`config.mk`:
```
export PLATFORM = ihp-sg13g2
export DESIGN_NAME = fifo_rd_arbiter
export DESIGN_NICKNAME = d
export VERILOG_FILES = /design/src/rtl/fifo_rdarb_pkg.sv /design/src/rtl/rr_pick.sv /design/src/rtl/fifo_rd_arbiter.sv
export SDC_FILE = /design/constraint.sdc
export NUM_CORES = 1
export LEC_CHECK = 0
export ABC_AREA = 1
export BUFFER_PORTS_ARGS = -buffer_cell sg13g2_buf_2
export CORE_AREA = 25 25 105 92
export CTS_BUF_LIST = sg13g2_buf_8
export CTS_CLUSTER_DIAMETER = 30
export DETAILED_ROUTE_END_ITERATION = 16
export DIE_AREA = 0 0 130 117
export GPL_ROUTABILITY_DRIVEN = 0
export PLACE_DENSITY_LB_ADDON = 0.15
export RECOVER_POWER = 50
export SLEW_MARGIN = 0
export SYNTH_ARGS = -nofsm -noshare
export SYNTH_HDL_FRONTEND = slang
export SYNTH_HIERARCHICAL = 1
export SYNTH_SLANG_ARGS = --single-unit
```
`constraint.sdc`:
```
create_clock -name rclk -period 2.32 [get_ports rclk]
set_input_delay 0.464 -clock rclk [delete_from_list [all_inputs] [get_ports rclk]]
set_output_delay 0.464 -clock rclk [all_outputs]
set_load 0.02 [all_outputs]
```
`src/rtl/fifo_rdarb_pkg.sv`:
```
// Shared types and constants for the FIFO read-port arbiter.
package fifo_rdarb_pkg;

  typedef enum logic [0:0] {StIdle, StGrant} state_e;

  localparam int unsigned CNT_W         = 16;
  localparam int unsigned NUM_REQ_DEF   = 4;
  localparam int unsigned BURST_LEN_DEF = 4;
  localparam int unsigned MAX_REQ       = 8;

  // Index of the set bit in a one-hot vector; 0 when the vector is all-zero.
  function automatic logic [2:0] onehot_idx(input logic [MAX_REQ-1:0] oh);
    logic [2:0] idx;
    idx = '0;
    for (int i = 0; i < int'(MAX_REQ); i++) begin
      if (oh[i]) idx = 3'(i);
    end
    return idx;
  endfunction

endpackage

```
`src/rtl/rr_pick.sv`:
```
// Combinational round-robin picker: first eligible request at or after start, with wrap.
module rr_pick
  import fifo_rdarb_pkg::*;
#(
  parameter int unsigned N = NUM_REQ_DEF
) (
  input  logic [N-1:0]         req,
  input  logic [$clog2(N)-1:0] start,
  input  logic [N-1:0]         excl,
  output logic [N-1:0]         win,
  output logic                 found
);

  logic [N-1:0] cand;

  assign cand = req & ~excl;

  always_comb begin
    win   = '0;
    found = 1'b0;
    for (int i = 0; i < int'(N); i++) begin
      for (int j = 0; j < int'(N); j++) begin
        if (!found && cand[j] && (j == (int'(start) + i) % int'(N))) begin
          win[j] = 1'b1;
          found  = 1'b1;
        end
      end
    end
  end

endmodule

```
`src/rtl/fifo_rd_arbiter.sv`:
```
// Round-robin burst arbiter sharing the async FIFO read port among NUM_REQ consumers.
// Optional per-consumer pop counters on rd_cnt when FIFO_RDARB_STATS_EN is defined.
module fifo_rd_arbiter
  import fifo_rdarb_pkg::*;
#(
  parameter int unsigned NUM_REQ   = NUM_REQ_DEF,
  parameter int unsigned BURST_LEN = BURST_LEN_DEF
) (
  input  logic               rclk,
  input  logic               reset,
  input  logic [NUM_REQ-1:0] req,
  input  logic               empty,
  output logic               r_en,
  output logic [NUM_REQ-1:0] gnt,
  output logic [NUM_REQ-1:0] rd_valid,
  output logic               busy
`ifdef FIFO_RDARB_STATS_EN
  ,
  output logic [NUM_REQ*CNT_W-1:0] rd_cnt
`endif
);

  localparam int unsigned IdxW   = $clog2(NUM_REQ);
  localparam int unsigned BurstW = $clog2(BURST_LEN + 1);

  state_e              state_q, state_d;
  logic [NUM_REQ-1:0]  gnt_q, gnt_d, rd_valid_q;
  logic [BurstW-1:0]   burst_q, burst_d;
  logic [IdxW-1:0]     last_q, last_d;
  logic [IdxW-1:0]     owner, base, start;
  logic [NUM_REQ-1:0]  excl, win;
  logic                found, own_req, rel_a, rel_b;

  assign owner   = IdxW'(onehot_idx(MAX_REQ'(gnt_q)));
  assign own_req = |(req & gnt_q);
  assign busy    = (state_q == StGrant);
  assign r_en    = busy & own_req & ~empty;
  assign rel_b   = ~own_req;
  assign rel_a   = r_en && ((int'(burst_q) + 1) == int'(BURST_LEN));

  // A burst-limit release scans from owner+1, so the owner wins only when alone.
  assign base  = busy ? owner : last_q;
  assign start = (int'(base) == int'(NUM_REQ) - 1) ? '0 : base + 1'b1;
  assign excl  = (busy && rel_b) ? gnt_q : '0;

  rr_pick #(
    .N(NUM_REQ)
  ) u_pick (
    .req  (req),
    .start(start),
    .excl (excl),
    .win  (win),
    .found(found)
  );

  always_comb begin
    state_d = state_q;
    gnt_d   = gnt_q;
    burst_d = burst_q;
    last_d  = last_q;
    unique case (state_q)
      StIdle: begin
        if (found) begin
          state_d = StGrant;
          gnt_d   = win;
          burst_d = '0;
        end
      end
      StGrant: begin
        if (rel_a || rel_b) begin
          last_d = owner;
          if (found) begin
            gnt_d   = win;
            burst_d = '0;
          end else begin
            state_d = StIdle;
            gnt_d   = '0;
          end
        end else if (r_en) begin
          burst_d = burst_q + 1'b1;
        end
      end
      default: state_d = StIdle;
    endcase
  end

  always_ff @(posedge rclk) begin
    if (reset) begin
      state_q    <= StIdle;
      gnt_q      <= '0;
      burst_q    <= '0;
      last_q     <= IdxW'(NUM_REQ - 1);
      rd_valid_q <= '0;
    end else begin
      state_q    <= state_d;
      gnt_q      <= gnt_d;
      burst_q    <= burst_d;
      last_q     <= last_d;
      rd_valid_q <= r_en ? gnt_q : '0;
    end
  end

  assign gnt      = gnt_q;
  assign rd_valid = rd_valid_q;

`ifdef FIFO_RDARB_STATS_EN
  logic [CNT_W-1:0] cnt_q [NUM_REQ];

  for (genvar g = 0; g < int'(NUM_REQ); g++) begin : g_cnt
    always_ff @(posedge rclk) begin
      if (reset) begin
        cnt_q[g] <= '0;
      end else if (r_en && gnt_q[g]) begin
        cnt_q[g] <= cnt_q[g] + 1'b1;
      end
    end
    assign rd_cnt[g*CNT_W +: CNT_W] = cnt_q[g];
  end
`endif

endmodule

```
`ihp-sg13g2_excerpts/config.mk`:
```
# Excerpt of ihp-sg13g2/config.mk
# A value set with ?= is a default, which the design's own settings replace.
export DONT_USE_CELLS += \
sg13g2_lgcp_1 \
sg13g2_sighold \
sg13g2_slgcp_1 \
sg13g2_dfrbp_2
export IO_PLACER_V ?= Metal2
export IO_PLACER_H ?= Metal3
export CORE_MARGIN ?= 17.5
export PLACE_DENSITY ?= 0.65
export MIN_ROUTING_LAYER    ?= Metal2
export MAX_ROUTING_LAYER    ?= Metal5
```
`ihp-sg13g2_excerpts/tech.lef`:
```
# Excerpt of ihp-sg13g2/lef/sg13g2_tech.lef
LAYER Metal2
  TYPE ROUTING ;
  DIRECTION VERTICAL ;
  PITCH 0.48 ;
  WIDTH 0.20 ;
END Metal2
LAYER Metal3
  TYPE ROUTING ;
  DIRECTION HORIZONTAL ;
  PITCH 0.42 ;
  WIDTH 0.20 ;
END Metal3
LAYER Metal4
  TYPE ROUTING ;
  DIRECTION VERTICAL ;
  PITCH 0.48 ;
  WIDTH 0.20 ;
END Metal4
LAYER Metal5
  TYPE ROUTING ;
  DIRECTION HORIZONTAL ;
  PITCH 0.42 ;
  WIDTH 0.20 ;
END Metal5
# Excerpt of ihp-sg13g2/lef/sg13g2_stdcell.lef
SITE CoreSite
  CLASS CORE ;
  SIZE 0.48 BY 3.78 ;
END CoreSite
```
`ihp-sg13g2_excerpts/setRC.tcl`:
```
# Excerpt of ihp-sg13g2/setRC.tcl
# Resistance in kohm and capacitance in pF, per um of wire. Final timing uses extracted values instead.
set_layer_rc -layer Metal2 -resistance 2.53519E-03 -capacitance 1.69121E-04
set_layer_rc -layer Metal3 -resistance 1.54329E-03 -capacitance 1.82832E-04
set_layer_rc -layer Metal4 -resistance 6.31424E-04 -capacitance 1.66454E-04
set_layer_rc -layer Metal5 -resistance 6.84051E-04 -capacitance 8.57431E-05
set_wire_rc -signal -resistance 2.07259E-03 -capacitance 1.73072E-04
set_wire_rc -clock -resistance 2.48603E-03 -capacitance 1.44812E-04
```
`ihp-sg13g2_excerpts/cells.lib`:
```
/* Excerpt of the cell library that the flow read, with its values unchanged. It holds, for a
   selection of cell families, the type with the most instances after synthesis of run 1. Some cells
   of the worst setup path after synthesis of run 1 are included. Some of that path's arcs have
   their delay table, with only the index points near the path's slews and loads. Further tables are
   examples, with their first few index points only. Everything else is left out. */
/* ihp-sg13g2/lib/sg13g2_stdcell_typ_1p20V_25C.lib */
library (sg13g2_stdcell_typ_1p20V_25C) {
  delay_model : table_lookup;
  capacitive_load_unit (1,pf);
  leakage_power_unit : "1pW";
  time_unit : "1ns";
  voltage_unit : "1V";
  input_threshold_pct_fall : 50;
  input_threshold_pct_rise : 50;
  nom_temperature : 25;
  nom_voltage : 1.2;
  output_threshold_pct_fall : 50;
  output_threshold_pct_rise : 50;
  slew_lower_threshold_pct_fall : 20;
  slew_lower_threshold_pct_rise : 20;
  slew_upper_threshold_pct_fall : 80;
  slew_upper_threshold_pct_rise : 80;
  operating_conditions (sg13g2_stdcell_typ_1p20V_25C) {
    process : 1;
    temperature : 25;
    voltage : 1.2;
  }
  power_lut_template (POWER_7x7ds1) {
    variable_1 : input_transition_time;
    variable_2 : total_output_net_capacitance;
  }
  lu_table_template (TIMING_DELAY_7x7ds1) {
    variable_1 : input_net_transition;
    variable_2 : total_output_net_capacitance;
  }
  power_lut_template (passive_POWER_7x1ds1) {
    variable_1 : input_transition_time;
  }
  cell (sg13g2_a21oi_1) {
    area : 9.072;
    cell_leakage_power : 114.477;
    pin (Y) {
      direction : "output";
      function : "!((A1*A2)+B1)";
      timing () {
        related_pin : "A1";
        timing_sense : negative_unate;
        timing_type : combinational;
        cell_rise (TIMING_DELAY_7x7ds1) {
          index_1 ("0.0186, 0.0966");
          index_2 ("0.001, 0.0234, 0.039");
          values ( \
            "0.0469102, 0.178703, 0.268736", \
            "0.0726478, 0.211162, 0.301619" \
          );
        }
      }
    }
    pin (A1) {
      direction : "input";
      capacitance : 0.00301392;
      rise_capacitance : 0.00298592;
      fall_capacitance : 0.00304192;
    }
    pin (A2) {
      direction : "input";
      capacitance : 0.00304949;
      rise_capacitance : 0.00309582;
      fall_capacitance : 0.00300316;
    }
    pin (B1) {
      direction : "input";
      capacitance : 0.00287829;
      rise_capacitance : 0.0029488;
      fall_capacitance : 0.00280779;
    }
  }
  cell (sg13g2_dfrbpq_1) {
    area : 48.9888;
    cell_leakage_power : 510.516;
    pin (Q) {
      direction : "output";
      function : "IQ";
    }
    pin (CLK) {
      direction : "input";
      capacitance : 0.00276968;
      rise_capacitance : 0.00296935;
      fall_capacitance : 0.00253673;
      internal_power () {
        rise_power (passive_POWER_7x1ds1) {
          index_1 ("0.0186, 0.0966");
          values ( \
            "0.0110468, 0.0106605" \
          );
        }
      }
    }
    pin (D) {
      direction : "input";
      capacitance : 0.00141962;
      rise_capacitance : 0.00140953;
      fall_capacitance : 0.00142972;
    }
    pin (RESET_B) {
      direction : "input";
      capacitance : 0.00508666;
      rise_capacitance : 0.00509659;
      fall_capacitance : 0.00507838;
    }
    ff (IQ,IQN) {
      clear : "RESET_B'";
      clocked_on : "CLK";
      next_state : "D";
    }
  }
  cell (sg13g2_inv_1) {
    area : 5.4432;
    cell_leakage_power : 63.0032;
    pin (Y) {
      direction : "output";
      function : "!(A)";
    }
    pin (A) {
      direction : "input";
      capacitance : 0.00286745;
      rise_capacitance : 0.0029192;
      fall_capacitance : 0.00281571;
    }
  }
  cell (sg13g2_inv_2) {
    area : 7.2576;
    pin (Y) {
      direction : "output";
      function : "!(A)";
      timing () {
        related_pin : "A";
        timing_sense : negative_unate;
        timing_type : combinational;
        cell_fall (TIMING_DELAY_7x7ds1) {
          index_1 ("0.0186, 0.0966, 0.174");
          index_2 ("0.001, 0.0468");
          values ( \
            "0.0173028, 0.0716669", \
            "0.0342181, 0.117249", \
            "0.0429622, 0.15119" \
          );
        }
      }
    }
    pin (A) {
      direction : "input";
      capacitance : 0.00567488;
      rise_capacitance : 0.0057764;
      fall_capacitance : 0.00557335;
    }
  }
  cell (sg13g2_nand2_1) {
    area : 7.2576;
    cell_leakage_power : 81.2456;
    pin (Y) {
      direction : "output";
      function : "!(A*B)";
      internal_power () {
        related_pin : "B";
        rise_power (POWER_7x7ds1) {
          index_1 ("0.0186, 0.0966, 0.174");
          index_2 ("0.001, 0.0234");
          values ( \
            "0.00191815, 0.00206323", \
            "0.00176814, 0.00192937", \
            "0.00188254, 0.00186873" \
          );
        }
      }
    }
    pin (A) {
      direction : "input";
      capacitance : 0.00288593;
      rise_capacitance : 0.00292764;
      fall_capacitance : 0.00284422;
    }
    pin (B) {
      direction : "input";
      capacitance : 0.00297812;
      rise_capacitance : 0.00309603;
      fall_capacitance : 0.0028602;
    }
  }
  cell (sg13g2_nand4_1) {
    area : 10.8864;
    pin (Y) {
      direction : "output";
      function : "!(A*B*C*D)";
      timing () {
        related_pin : "A";
        timing_sense : negative_unate;
        timing_type : combinational;
        cell_fall (TIMING_DELAY_7x7ds1) {
          index_1 ("0.0186, 0.0966");
          index_2 ("0.001, 0.0234");
          values ( \
            "0.0571422, 0.23621", \
            "0.0832838, 0.269501" \
          );
        }
      }
    }
    pin (A) {
      direction : "input";
      capacitance : 0.00287103;
      rise_capacitance : 0.00290247;
      fall_capacitance : 0.00283958;
    }
    pin (B) {
      direction : "input";
      capacitance : 0.00301034;
      rise_capacitance : 0.00310698;
      fall_capacitance : 0.00291369;
    }
    pin (C) {
      direction : "input";
      capacitance : 0.00302907;
      rise_capacitance : 0.00313842;
      fall_capacitance : 0.00291972;
    }
    pin (D) {
      direction : "input";
      capacitance : 0.00299934;
      rise_capacitance : 0.00312127;
      fall_capacitance : 0.00287742;
    }
  }
  cell (sg13g2_nor2_1) {
    area : 7.2576;
    cell_leakage_power : 82.9235;
    pin (Y) {
      direction : "output";
      function : "!(A+B)";
    }
    pin (A) {
      direction : "input";
      capacitance : 0.00304068;
      rise_capacitance : 0.00301218;
      fall_capacitance : 0.00306918;
    }
    pin (B) {
      direction : "input";
      capacitance : 0.00291906;
      rise_capacitance : 0.00299277;
      fall_capacitance : 0.00284534;
    }
  }
  cell (sg13g2_nor3_2) {
    area : 16.3296;
    pin (Y) {
      direction : "output";
      function : "!(A+B+C)";
      timing () {
        related_pin : "C";
        timing_sense : negative_unate;
        timing_type : combinational;
        cell_rise (TIMING_DELAY_7x7ds1) {
          index_1 ("0.0966, 0.174, 0.3294");
          index_2 ("0.001, 0.0468");
          values ( \
            "0.0695274, 0.282839", \
            "0.0837911, 0.313448", \
            "0.103388, 0.372808" \
          );
        }
      }
    }
    pin (A) {
      direction : "input";
      capacitance : 0.00575969;
      rise_capacitance : 0.00569391;
      fall_capacitance : 0.00582547;
    }
    pin (B) {
      direction : "input";
      capacitance : 0.0057518;
      rise_capacitance : 0.00575015;
      fall_capacitance : 0.00575344;
    }
    pin (C) {
      direction : "input";
      capacitance : 0.00557185;
      rise_capacitance : 0.00574315;
      fall_capacitance : 0.00540054;
    }
  }
}
```
# == Word-level counts from Yosys, hierarchy flattened ==
# Index checks and enable logic that the tools add are counted.
# word_totals
reg_bits,14
input_bits,7
out_inout_bits,10
word_cells,148
# classes
n_addsub,6
eq_ne,17
n_mux,48
bitwise_logic,12
reduce_logical,60
# ops
op,count
$logic_not 32->1,4
$mux 1,34
$logic_and 1x1->1,33
$eq 3x3->1 const A,6
$mux 4,4
$logic_not 1->1,15
$eq 2x3->1 const A,3
$mux 3,3
$and 4x4->4,2
$mux 2,4
$pmux 4 s2,1
$reduce_or 2->1,4
$pmux 3 s2,1
$add 2x1->2 const B,2
$add 2x2->2 const B,2
$add 3x1->4 const B,1
$eq 2x2->1 const A,2
$eq 4x3->1 const B,1
$not 1->1,4
$not 4->4,1
$reduce_and 2->1,2
$reduce_or 4->1,1
$add 3x1->3 const B,1
$and 1x1->1 const A,3
other kinds (8),9

# == Longest topological paths before layout ==
# Gate-level depths: netlist of run 1.
# logic_depth
word_depth,72
depth_mapped,22
depth_no_buf,22

# == Hierarchy ==
# Netlist of run 1, hierarchy kept.
# modules_own_cells
mod,n_inst,cells_per_inst,area_each_um2,seq_area_each_um2
fifo_rd_arbiter,1,92,1324.5,685.8
rr_pick,1,65,584.2,0.0

# == Least setup slack after synthesis of run 1 ==
# OpenSTA, ideal clock, no wires.
# synth_path
path_kind,in2reg
startpoint,input req[3]
endpoint,register gnt_q[1] (netlist: gnt[1])
setup_ps,124
arrival_time_ps,2180
t_required_ps,2196
path_slack_ps,16
stages,21
n_path_buf,0
cell_sequence,nand2_1 > nand2_1 > nor2_2 > nand2_1 > nor2_1 > nor2_2 > nand2_2 > nand3_1 > nor2_2 > inv_2 > nor2b_2 > nand2_2 > nor2_2 > nand4_1 > nor3_2 > nand3_1 > inv_1 > nand2_1 > nand2_2 > nand2_1 > a21oi_1
# synth_via
word_cells_on_any_way,84
cone_classes,2 x eq/ne; 25 x mux; 6 x bitwise; 51 x reduce/logical
# synth_lines
item,line_no,text
start: declaration,fifo_rd_arbiter.sv:11,"input logic [NUM_REQ-1:0] req,"
$and 4x4->4 *,fifo_rd_arbiter.sv:35,assign own_req = |(req & gnt_q);
$reduce_or 4->1 *,fifo_rd_arbiter.sv:35,
$not 1->1 *,fifo_rd_arbiter.sv:38,assign rel_b = ~own_req;
$logic_and 1x1->1 *,fifo_rd_arbiter.sv:44,assign excl = (busy && rel_b) ? gnt_q : '0;
$mux 4 *,fifo_rd_arbiter.sv:44,
net excl[3],fifo_rd_arbiter.sv:31,"logic [NUM_REQ-1:0] excl, win;"
$not 4->4 *,rr_pick.sv:16,assign cand = req & ~excl;
$and 4x4->4 *,rr_pick.sv:16,
[46 not listed],--,
$mux 1,rr_pick.sv:23,if (!found && cand[j] && (j == (int'(start) + i) % int'(N))) begin
$logic_not 1->1,rr_pick.sv:23,
$logic_and 1x1->1 (2 in series),rr_pick.sv:23,
$mux 1 *,rr_pick.sv:23,
net found,fifo_rd_arbiter.sv:32,"logic found, own_req, rel_a, rel_b;"
$mux 4,fifo_rd_arbiter.sv:72,if (found) begin
$mux 4,fifo_rd_arbiter.sv:70,if (rel_a || rel_b) begin
$pmux 4 s2,fifo_rd_arbiter.sv:61,unique case (state_q)
end signal: assignment,fifo_rd_arbiter.sv:96,gnt_q <= gnt_d;
end: declaration,fifo_rd_arbiter.sv:27,"logic [NUM_REQ-1:0] gnt_q, gnt_d, rd_valid_q;"
# The timed path passes the listed nets; every way through them passes the cells marked *. The select of a mux whose other input is x is not followed.
# A chain may end at the register's enable or synchronous reset.

# == Final worst setup path of run 1 ==
# layout_path
startpoint,input req[0]
endpoint,register burst_q[2]
# layout_via
word_cells_on_any_way,77
cone_classes,1 x eq/ne; 20 x mux; 6 x bitwise; 50 x reduce/logical
# layout_lines
item,line_no,text
$and 4x4->4 *,fifo_rd_arbiter.sv:35,
$reduce_or 4->1 *,fifo_rd_arbiter.sv:35,
$not 1->1 *,fifo_rd_arbiter.sv:38,
$logic_and 1x1->1 *,fifo_rd_arbiter.sv:44,
$mux 4 *,fifo_rd_arbiter.sv:44,
net excl[2],fifo_rd_arbiter.sv:31,
$not 4->4 *,rr_pick.sv:16,
$and 4x4->4 *,rr_pick.sv:16,
[50 not listed],--,
$mux 1 *,rr_pick.sv:23,
$logic_not 1->1,rr_pick.sv:23,
$logic_and 1x1->1 (2 in series),rr_pick.sv:23,
$mux 1 *,rr_pick.sv:23,
net found,fifo_rd_arbiter.sv:32,
$mux 3 *,--,
$mux 3,fifo_rd_arbiter.sv:70,
$pmux 3 s2 *,fifo_rd_arbiter.sv:61,
end signal: assignment,fifo_rd_arbiter.sv:97,burst_q <= burst_d;
end: declaration,fifo_rd_arbiter.sv:28,"logic [BurstW-1:0] burst_q, burst_d;"
# The timed path passes the listed nets; every way through them passes the cells marked *.

# == Cells and area after synthesis of run 1, for the excerpt's cell types ==
# synth_cells_by_type
lib_cell,count,total_area_um2
nand2_1,33,239.5
inv_1,18,98.0
dfrbpq_1,14,685.8
nor2_1,12,87.1
a21oi_1,8,72.6
inv_2,7,50.8
nand4_1,3,32.7
nor3_2,2,32.7
other types (13),60,609.6
all cells,157,1908.7

# == Worst setup path after synthesis of run 1, arc by arc ==
# OpenSTA, ideal clock, no wires.
# synth_launch
path_kind,in2reg
port_arrival_ns,0.4640
# synth_path_arcs
lib_cell,arc,edge_in_out,in_slew_ns,fanout,load_pF,arc_delay_ns,out_arrival_ns
nand2_1,B to Y,fall to rise,0.0000,1,0.0031,0.0259,0.4899
nand2_1,B to Y,rise to fall,0.0402,1,0.0058,0.0628,0.5527
nor2_2,A to Y,fall to rise,0.0488,3,0.0145,0.0904,0.6431
nand2_1,A to Y,rise to fall,0.0808,7,0.0200,0.1404,0.7835
nor2_1,B to Y,fall to rise,0.1370,2,0.0115,0.1380,0.9216
nor2_2,A to Y,rise to fall,0.1281,5,0.0172,0.0899,1.0114
nand2_2,B to Y,fall to rise,0.0595,3,0.0093,0.0510,1.0625
nand3_1,B to Y,rise to fall,0.0398,1,0.0055,0.0878,1.1502
nor2_2,B to Y,fall to rise,0.0736,3,0.0118,0.0829,1.2331
inv_2,A to Y,rise to fall,0.0743,1,0.0055,0.0368,1.2699
nor2b_2,A to Y,fall to rise,0.0244,2,0.0089,0.0559,1.3258
nand2_2,B to Y,rise to fall,0.0558,2,0.0089,0.0631,1.3889
nor2_2,A to Y,fall to rise,0.0469,2,0.0060,0.0633,1.4522
nand4_1,A to Y,rise to fall,0.0468,2,0.0082,0.1251,1.5773
nor3_2,C to Y,fall to rise,0.1289,3,0.0088,0.1128,1.6901
nand3_1,A to Y,rise to fall,0.1062,5,0.0144,0.1614,1.8515
inv_1,A to Y,fall to rise,0.1490,3,0.0120,0.0972,1.9487
nand2_1,A to Y,rise to fall,0.0789,1,0.0055,0.0694,2.0181
nand2_2,B to Y,fall to rise,0.0536,4,0.0117,0.0528,2.0710
nand2_1,A to Y,rise to fall,0.0591,1,0.0030,0.0514,2.1224
a21oi_1,A1 to Y,fall to rise,0.0440,1,0.0014,0.0577,2.1801
# synth_path_end
arrival_time_ns,2.1801
t_required_ns,2.1960
path_slack_ns,0.0159

==> results.sh, run 1 <==
export IMPL_yosysTopAreaCell="dfrbpq_1"
export IMPL_power_density_nw_per_um2=516.8
export IMPL_cts_hold_fix_buffers=0
export IMPL_fill_cells=314
export IMPL_drt_pass1_iter_count=4
export IMPL_finalCriticalPeriod_ns=2.187
export IMPL_outcome="completed"
export IMPL_grt_max_degree=9
export IMPL_ir_worst_vdd_mv=7.551
export IMPL_grt_usage=0.03492
export IMPL_rsz0062_at_grt="yes"
export IMPL_drc=0
export IMPL_grt_pass1_vias=1076
export IMPL_die_area_um2=15210
export IMPL_leakage_nw=166.7
export IMPL_drive_gt1_frac=0.3410
export IMPL_fin_area_um2=2629
export IMPL_crit_required_ns=2.33
export IMPL_synth_distinct_cells=21
export IMPL_start_util=0.3750
export IMPL_cts_sinks=14
export IMPL_crit_type="in -> reg"
export IMPL_avgSynthCellArea_um2=12.16
export IMPL_max_cap_violations=0
export IMPL_p_total_mw=1.359
export IMPL_ys_seq_elements=14
export IMPL_clock_latency_ns=0.13
export IMPL_place_hpwl_um=3298
export IMPL_numPortBuffers=16
export IMPL_setup_viol=0
export IMPL_netlist_area_leader_share=0.3593
export IMPL_clockBufferDepth=2
export IMPL_yosys_warnings=4
export IMPL_root_buffer="buf_8"
export IMPL_synthCells=157
export IMPL_postPlaceCellArea_um2=2235
export IMPL_ios=17
export IMPL_antenna_found_initial=0
export IMPL_die_w_um=130
export IMPL_cts_tree="built"
export IMPL_max_slew_worst_pin_slew_ns=0.3522
export IMPL_final_hold_viol_count=0
export IMPL_drv_slew=0
export IMPL_drv_fanout=0
export IMPL_skew_ns=0.0009410
export IMPL_die_y_um=117
export IMPL_drtIter0Drc=39
export IMPL_crit_path_max_fanout=3
export IMPL_viasPerCell=5.051
export IMPL_synth_area_um2=1909
export IMPL_hold_ws_ns=0.3285
export IMPL_cp_end_kind="flip-flop"
export IMPL_slew_headroom=0.8596
export IMPL_core_area_um2=5089
export IMPL_cp_start_kind="input port"
export IMPL_clkSlewWorstSetupHoldPaths_ns=0.03
export IMPL_max_freq_mhz=457.2
export IMPL_multi_input_area_um2=1116
export IMPL_drtAntennaViolNets=0
export IMPL_overflow=0
export IMPL_synth_seq_area_share=0.3593
export IMPL_wl_per_cell_um=19.12
export IMPL_rows=17
export IMPL_synth_area_leaders="dfrbpq_1 (36%), nand2_1 (13%), nand3_1 (8.1%)"
export IMPL_n_tap_cell=0
export IMPL_numCtsBuffers=3
export IMPL_period_share=0.9428
export IMPL_register_area_um2=689.5
export IMPL_htreeDepth=1
export IMPL_vias=1096
export IMPL_syn_to_final_growth_pct=37.74
export IMPL_diodes=0
export IMPL_nNetsFinal=226
export IMPL_drt_wl_total_um=4150
export IMPL_crit_arrival_ns=2.20
export IMPL_grt_pass1_wl_um=6184
export IMPL_min_path_type="reg -> reg"
[power breakdown]
part           switching, mW  internal (mW)  total, mW
Sequential            0.0286          0.387      0.416
Clock                 0.0542         0.0954      0.150
Combinational          0.453          0.340      0.793
Total                  0.536          0.823       1.36
[per-layer routing]
layer,track usage,wire length (µm),up-vias,part of all wire
Metal4,0,79,0,0.019
Metal3,0.06229,1854,17,0.45
Metal5,0,0,-,0
Metal1,-,-,611,-
Metal2,0.07915,2217,468,0.53
[critical path, cell delays in order]
cell,delay [ns]
buf_16,0.06
nand2_2,0.04
nand2_2,0.05
nor2_2,0.08
nand2_2,0.09
buf_8,0.10
nor2_2,0.06
nor2b_2,0.05
nand2_2,0.04
nand3_1,0.09
nor2_2,0.08
inv_2,0.03
nor2b_2,0.06
nand2_2,0.07
nor2_2,0.06
nand4_1,0.16
nor3_2,0.15
nand3_1,0.13
inv_2,0.07
buf_8,0.08
nand2_2,0.05
nand2_2,0.05
nor2b_2,0.04
nor2b_1,0.05
[cell families (layout without fill, tap and decap cells)]
family / after synthesis / in the layout / share of synthesized area
compound gates: 15 / 15 / 0.07508
simple gates: 99 / 99 / 0.4648
other cells: 1 / 14 / 0.003802
xor+xnor: 1 / 1 / 0.007605
buf+inv: 27 / 74 / 0.08936
flops: 14 / 14 / 0.3593
[per-stage QoR]
step / instances / setup TNS (ns) / setup slack, ns / util
after floorplan: 170 / 0 / 0.01586 / -
after global placement: 198 / -0.1000 / -0.03123 / 0.4392
after detailed placement: 198 / -0.3512 / -0.07860 / 0.4392
after CTS: 201 / 0 / 0.004236 / 0.4531
after global routing: 217 / -0.1302 / -0.05556 / 0.5166
final: 217 / 0 / 0.1327 / 0.5166
[flip-flops by register name, indices dropped and copies added (netlist names)]
signal and flops:
gnt 4, rd_valid 4, burst_q 3, last_q 2, busy 1
[cell usage in the layout (no fill, tap or decap), types with 3 or more instances in the layout]
cell | synthesis | routed
nand2_2 | 10 | 21
dfrbpq_1 | 14 | 12
tiehi | 1 | 14
nor2_1 | 12 | 8
nand2_1 | 33 | 22
nor2b_2 | 5 | 5
a21oi_2 | 0 | 3
inv_1 | 18 | 16
nor2b_1 | 7 | 7
inv_2 | 7 | 9
buf_8 | 0 | 7
a21oi_1 | 8 | 5
nor2_2 | 8 | 12
nand3_1 | 17 | 17
buf_1 | 0 | 29
buf_2 | 0 | 9
nand4_1 | 3 | 3
o21ai_1 | 5 | 5
[final cells by class]
cell class	instances	area share
Multi-Input combinational cell	115	0.4244
Clock buffer	3	0.02692
Sequential cell	14	0.2622
Tie cell	14	0.03865
Inverter	27	0.06625
Timing Repair Buffer	44	0.1815
[cell usage after synthesis]
| library cell | n |
|---|---|
| xor2_1 | 1 |
| nor2_2 | 8 |
| nor3_1 | 1 |
| inv_2 | 7 |
| a21oi_1 | 8 |
| nand4_1 | 3 |
| nor3_2 | 2 |
| inv_4 | 2 |
| nor2b_2 | 5 |
| dfrbpq_1 | 14 |
| a22oi_1 | 1 |
| inv_1 | 18 |
| nand2b_1 | 1 |
| nor2_1 | 12 |
| nand2_1 | 33 |
| o21ai_1 | 5 |
| nand3_1 | 17 |
| nor2b_1 | 7 |
| a221oi_1 | 1 |
| nand2_2 | 10 |
| tiehi | 1 |
[worst paths after layout]
check | start | endpoint | slack (ns) | depth (start not counted)
max | req[0] | burst_q[2] | 0.13 | 24
min | gnt[2] | rd_valid[2] | 0.33 | 2
max reg2reg | gnt[2] | burst_q[2] | 0.16 | 24
min reg2reg | gnt[2] | rd_valid[2] | 0.33 | 2
[what timing repair did]
| item | in CTS | in global routing |
|---|---|---|
| endpoints found under the setup margin | 0 | 8 |
| gates resized for setup | 0 | 31 |
| setup buffers | 0 | 16 |
Power figures use the tool's default switching activity.
==> run 2, diff against run 1 <==
- CORE_AREA: 25 25 105 92 -> 25 25 96 99
- DIE_AREA: 0 0 130 117 -> 0 0 121 124
- SKIP_CTS_REPAIR_TIMING: not set -> 1
==> run 2 against run 1 <==
Against the previous run:
- worst hold slack lost 0.0057 ns
- routed wire length shrank 7.2%
- critical path type unchanged
- design area shrank 6.3%
==> results.sh, run 2 (synthesis gave the netlist of run 1 again) <==
export IMPL_crit_top_cell="nand2_2"
export IMPL_numCtsBuffers=3
export IMPL_setup_ws_ns=0.1618
export IMPL_hold_end="last_q[1]"
export IMPL_cp_start_kind="input port"
export IMPL_grt_pass1_wl_um=6012
export IMPL_finalCriticalPeriod_ns=2.158
export IMPL_viasPerCell=5.176
export IMPL_final_common_cell="buf_1"
export IMPL_wl_per_cell_um=17.83
export IMPL_drtIter0Drc=55
export IMPL_register_area_um2=689.5
export IMPL_crit_path_max_fanout=4
export IMPL_die_area_um2=15000
export IMPL_timing_rr_end="gnt[2]"
export IMPL_root_buffer="buf_8"
export IMPL_die_y_um=124
export IMPL_antenna_found_initial=0
export IMPL_start_util=0.3767
export IMPL_multi_input_area_um2=1081
export IMPL_ios=17
export IMPL_clock_latency_ns=0.13
export IMPL_min_delay_path_depth=2
export IMPL_dr_wl_metal4_um=88
export IMPL_leakage_nw=170.2
export IMPL_grt_max_degree=9
export IMPL_core_area_um2=5068
export IMPL_grt_usage=0.03508
export IMPL_drv_fanout=0
export IMPL_max_cap_violations=0
export IMPL_clkSlewWorstSetupHoldPaths_ns=0.03
export IMPL_detailedPlace_worstSlack_ns=-0.02680
export IMPL_cts_tree="built"
export IMPL_grt_pass1_vias=1105
export IMPL_rr_worst_depth=23
export IMPL_cts_sinks=14
export IMPL_crit_required_ns=2.32
export IMPL_min_from="last_q[1]"
export IMPL_nNetsFinal=225
export IMPL_tns_ns=0
export IMPL_fill_cells=328
export IMPL_drv_slew=0
export IMPL_cp_end_kind="flip-flop"
export IMPL_diodes=0
export IMPL_htreeDepth=1
export IMPL_clockBufferDepth=2
export IMPL_place_hpwl_um=3207
export IMPL_max_slew_worst_pin_slew_ns=0.3650
export IMPL_vias=1118
export IMPL_min_path_type="reg -> reg"
export IMPL_crit_type="in -> reg"
export IMPL_final_hold_viol_count=0
export IMPL_regToRegSetupSlack_ns=0.19
export IMPL_drt_pass1_iter_count=4
export IMPL_power_density_nw_per_um2=512.6
export IMPL_max_stage_delay_ns=0.14
export IMPL_numPortBuffers=16
export IMPL_setup_viol=0
export IMPL_drive_gt1_frac=0.2824
export IMPL_rows=19
export IMPL_outcome="completed"
export IMPL_wl_metal2_um=1886
export IMPL_period_share=0.9302
export IMPL_wl_metal3_um=1878
export IMPL_drt_wl_total_um=3852
export IMPL_n_tap_cell=0
export IMPL_crit_buf_inv=4
export IMPL_cp_slowest_cell="nand4_1"
export IMPL_max_freq_mhz=463.4
export IMPL_crit_family="simple AND/OR/NAND/NOR gates"
export IMPL_ir_worst_vdd_mv=5.473
export IMPL_syn_to_final_growth_pct=28.99
export IMPL_crit_arrival_ns=2.16
export IMPL_drtAntennaViolNets=0
export IMPL_overflow=0
export IMPL_slew_headroom=0.8544
export IMPL_crit_chain="buf_2 -> nand2_1 -> nand2_2 -> nor2_2 -> nand2_2 -> buf_8 -> nor2_2 -> nor2b_2 -> nand2_2 -> nand3_1 -> nor2_2 -> inv_2 -> nor2b_2 -> nand2_2 -> nor2_2 -> nand4_1 -> nor3_2 -> nand3_1 -> inv_2 -> nand2_1 -> nand2_2 -> nand2_1 -> a21oi_1"
export IMPL_die_w_um=121
export IMPL_final_cell_mix="buf_1 (33), nand2_1 (28), nand3_1 (17), inv_1 (16), nand2_2 (15)"
export IMPL_skew_ns=0.001467
export IMPL_rr_startpoint="gnt[2]"
export IMPL_drc=0
-- run 2: cell type report --
type / count / area share
Tie cell: 14 / 0.04127
Multi-Input combinational cell: 115 / 0.4392
Timing Repair Buffer: 43 / 0.1400
Clock buffer: 3 / 0.02874
Inverter: 27 / 0.07074
Sequential cell: 14 / 0.2800
-- run 2: layer usage --
| metal | GRT usage | up-vias | part of all wire |
|---|---|---|---|
| Metal3 | 0.06740 | 19 | 0.49 |
| Metal1 | - | 606 | - |
| Metal2 | 0.07283 | 493 | 0.49 |
| Metal4 | 0 | 0 | 0.023 |
| Metal5 | 0 | - | 0 |
-- run 2: how the worst max path moves through the flow --
stage | from | end | slack [ns] | depth (start not counted)
after floorplan | req[3] | gnt[1] | 0.02 | 21
after global placement | req[3] | gnt[0] | -0.02 | 23
after detailed placement | req[0] | gnt[2] | -0.03 | 23
after CTS | gnt[2] | gnt[2] | 0.01 | 22
after global routing | req[0] | gnt[3] | -0.02 | 23
final | req[0] | gnt[2] | 0.16 | 23
-- run 2: stage by stage --
step                hold slack (ns)  instance area (µm²)  total power [mW]    util  std cells
floorplan                    0.2983                 2003            0.8586       -        170
global placement             0.3183                 2279             1.020  0.4497        204
detailed placement           0.3194                 2279             1.029  0.4497        204
CTS                          0.3291                 2350             1.184  0.4637        207
global route                 0.3503                 2462             1.361  0.4859        216
finish                       0.3228                 2462             1.262  0.4859        216
-- run 2: worst min-delay path, stage by stage, from the launching register on --
cell	delay, ns
dfrbpq_1	0.18
nand3_1	0.04
nand3_1	0.06
-- run 2: power breakdown --
group | switching (mW) | internal, mW | total [mW]
Sequential | 0.0271 | 0.387 | 0.414
Clock | 0.0538 | 0.0954 | 0.149
Combinational | 0.409 | 0.290 | 0.698
==> run 3, diff against run 2 <==
- PLACE_DENSITY_LB_ADDON: 0.15 -> not set
==> run 3 against run 2 <==
Against the previous run:
- clock power hardly changed
- via count up 9.5%
- core utilization is 2.0 points higher
- critical path depth unchanged
- register-to-register slack got worse by 0.10 ns
- first-iteration DRC count up 67%
- total power increased by 9.9%
- critical path type unchanged
- sequential power hardly changed
- combinational power rose by 18%
==> results.sh, run 3 (synthesis gave the netlist of run 1 again) <==
export IMPL_cts_tree="built"
export IMPL_min_from="burst_q[2]"
export IMPL_grt_max_degree=9
export IMPL_wl_metal3_um=1686
export IMPL_hold_end="burst_q[2]"
export IMPL_cp_start_kind="input port"
export IMPL_crit_top_cell="nand2_2"
export IMPL_drv_fanout=0
export IMPL_antenna_found_initial=0
export IMPL_htreeDepth=1
export IMPL_slew_headroom=0.8546
export IMPL_register_area_um2=689.5
export IMPL_vias=1224
export IMPL_outcome="completed"
export IMPL_max_stage_delay_ns=0.15
export IMPL_numCtsBuffers=3
export IMPL_timing_rr_end="gnt[1]"
export IMPL_die_w_um=121
export IMPL_final_cell_mix="buf_1 (45), nand2_1 (24), nand2_2 (19), nand3_1 (17), inv_1 (16)"
export IMPL_rr_worst_depth=23
export IMPL_finalCriticalPeriod_ns=2.236
export IMPL_core_area_um2=5068
export IMPL_diodes=0
export IMPL_crit_path_max_fanout=4
export IMPL_n_tap_cell=0
export IMPL_skew_ns=0.001367
export IMPL_rows=19
export IMPL_worstSetupStartpoint="req[1]"
export IMPL_drv_slew=0
export IMPL_dr_wl_metal4_um=295
export IMPL_setup_ws_ns=0.08372
export IMPL_period_share=0.9639
export IMPL_final_common_cell="buf_1"
export IMPL_wl_per_cell_um=18.82
export IMPL_fill_cells=314
export IMPL_drtAntennaViolNets=0
export IMPL_clock_latency_ns=0.13
export IMPL_clkSlewWorstSetupHoldPaths_ns=0.03
export IMPL_leakage_nw=168.1
export IMPL_hold_ws_ns=0.3365
export IMPL_place_hpwl_um=3190
export IMPL_crit_buf_inv=4
export IMPL_crit_family="simple AND/OR/NAND/NOR gates"
export IMPL_max_freq_mhz=447.2
export IMPL_setup_viol=0
export IMPL_max_cap_violations=0
export IMPL_die_area_um2=15000
export IMPL_min_delay_path_depth=3
export IMPL_cp_end_kind="flip-flop"
export IMPL_tns_ns=0
export IMPL_power_density_nw_per_um2=541.5
export IMPL_crit_arrival_ns=2.24
export IMPL_nNetsFinal=236
export IMPL_p_total_mw=1.387
export IMPL_min_path_type="reg -> reg"
export IMPL_drc=0
export IMPL_crit_chain="buf_2 -> nand2_1 -> nand2_1 -> nor2_2 -> nand2_2 -> buf_8 -> nor2_2 -> nor2b_2 -> nand2_2 -> nand3_1 -> nor2_2 -> inv_2 -> nor2b_2 -> nand2_2 -> nor2_2 -> nand4_1 -> nor3_2 -> nand3_1 -> inv_2 -> nand2_2 -> nand2_2 -> nand2_2 -> a21oi_2"
export IMPL_detailedPlace_worstSlack_ns=-0.03218
export IMPL_start_util=0.3767
export IMPL_wl_metal2_um=2281
export IMPL_root_buffer="buf_8"
export IMPL_overflow=0
export IMPL_ir_worst_vdd_mv=6.240
export IMPL_clockBufferDepth=2
export IMPL_cts_sinks=14
export IMPL_regToRegSetupSlack_ns=0.09
export IMPL_final_hold_viol_count=0
export IMPL_drive_gt1_frac=0.2863
export IMPL_cp_slowest_cell="nand4_1"
export IMPL_highest_layer="Metal5"
export IMPL_rr_startpoint="gnt[2]"
export IMPL_grt_usage=0.03563
export IMPL_die_y_um=124
export IMPL_crit_type="in -> reg"
export IMPL_final_util=0.5056
export IMPL_viasPerCell=5.392
export IMPL_syn_to_final_growth_pct=34.22
export IMPL_grt_pass1_wl_um=6220
export IMPL_grt_pass1_vias=1109
export IMPL_multi_input_area_um2=1103
export IMPL_max_slew_worst_pin_slew_ns=0.3645
export IMPL_drtIter0Drc=92
export IMPL_numPortBuffers=16
export IMPL_ios=17
export IMPL_drt_wl_total_um=4273
export IMPL_crit_required_ns=2.32
export IMPL_drt_pass1_iter_count=4
==> run 3: changes by cell type in the layout (fill, tap and decap cells not counted), sizes merged <==
cell | previous run | this run
buf | 46 | 57
==> run 3: per-stage QoR <==
step | std cells | instance area [µm²]
final | 227 | 2562
after global routing | 227 | 2562
after CTS | 206 | 2342
after detailed placement | 203 | 2272
after global placement | 203 | 2272
after floorplan | 170 | 2003
==> run 3: how the worst max path moves through the flow <==
stage               endpoint  slack, ns  cells past startpoint
floorplan             gnt[1]       0.02                     21
global placement      gnt[3]       0.07                     23
detailed placement    gnt[3]      -0.03                     23
CTS                   gnt[3]     -0.002                     21
global route          gnt[1]      -0.11                     23
finish                gnt[1]       0.08                     23
==> run 3: area by class of cell <==
| class | instances | share of cell area |
|---|---|---|
| multi-input combinational | 115 | 0.4306 |
| sequential | 14 | 0.2691 |
| tie | 14 | 0.03966 |
| timing repair buffer | 54 | 0.1650 |
| inverter | 27 | 0.06799 |
| clock buffer | 3 | 0.02762 |
==> run 3: per-layer routing <==
| layer | track usage | up-vias |
|---|---|---|
| Metal1 | - | 634 |
| Metal5 | 0 | - |
| Metal2 | 0.08943 | 528 |
| Metal3 | 0.05617 | 60 |
| Metal4 | 0 | 2 |
==> run 3: power breakdown <==
group / total (mW) / internal (mW) / switching, mW
Clock: 0.149 / 0.0954 / 0.0534
Combinational: 0.822 / 0.353 / 0.468
Sequential: 0.417 / 0.387 / 0.0292
==> run 3: worst reg2reg max path, stage delays in order (launching register included) <==
cell and delay [ns]:
dfrbpq_2 0.20, inv_2 0.06, a21oi_2 0.08, nand2_1 0.06
o21ai_1 0.08, xor2_1 0.15, buf_2 0.12, inv_2 0.04
nor2_2 0.08, nand2_2 0.08, buf_1 0.07, inv_1 0.05
nor2_2 0.05, nand4_1 0.08, nand2_2 0.08, nor2_2 0.06
nand4_1 0.15, nor3_2 0.13, nand3_1 0.15, inv_2 0.07
nand2_2 0.05, nand2_2 0.08, nand2_2 0.07, a21oi_2 0.06
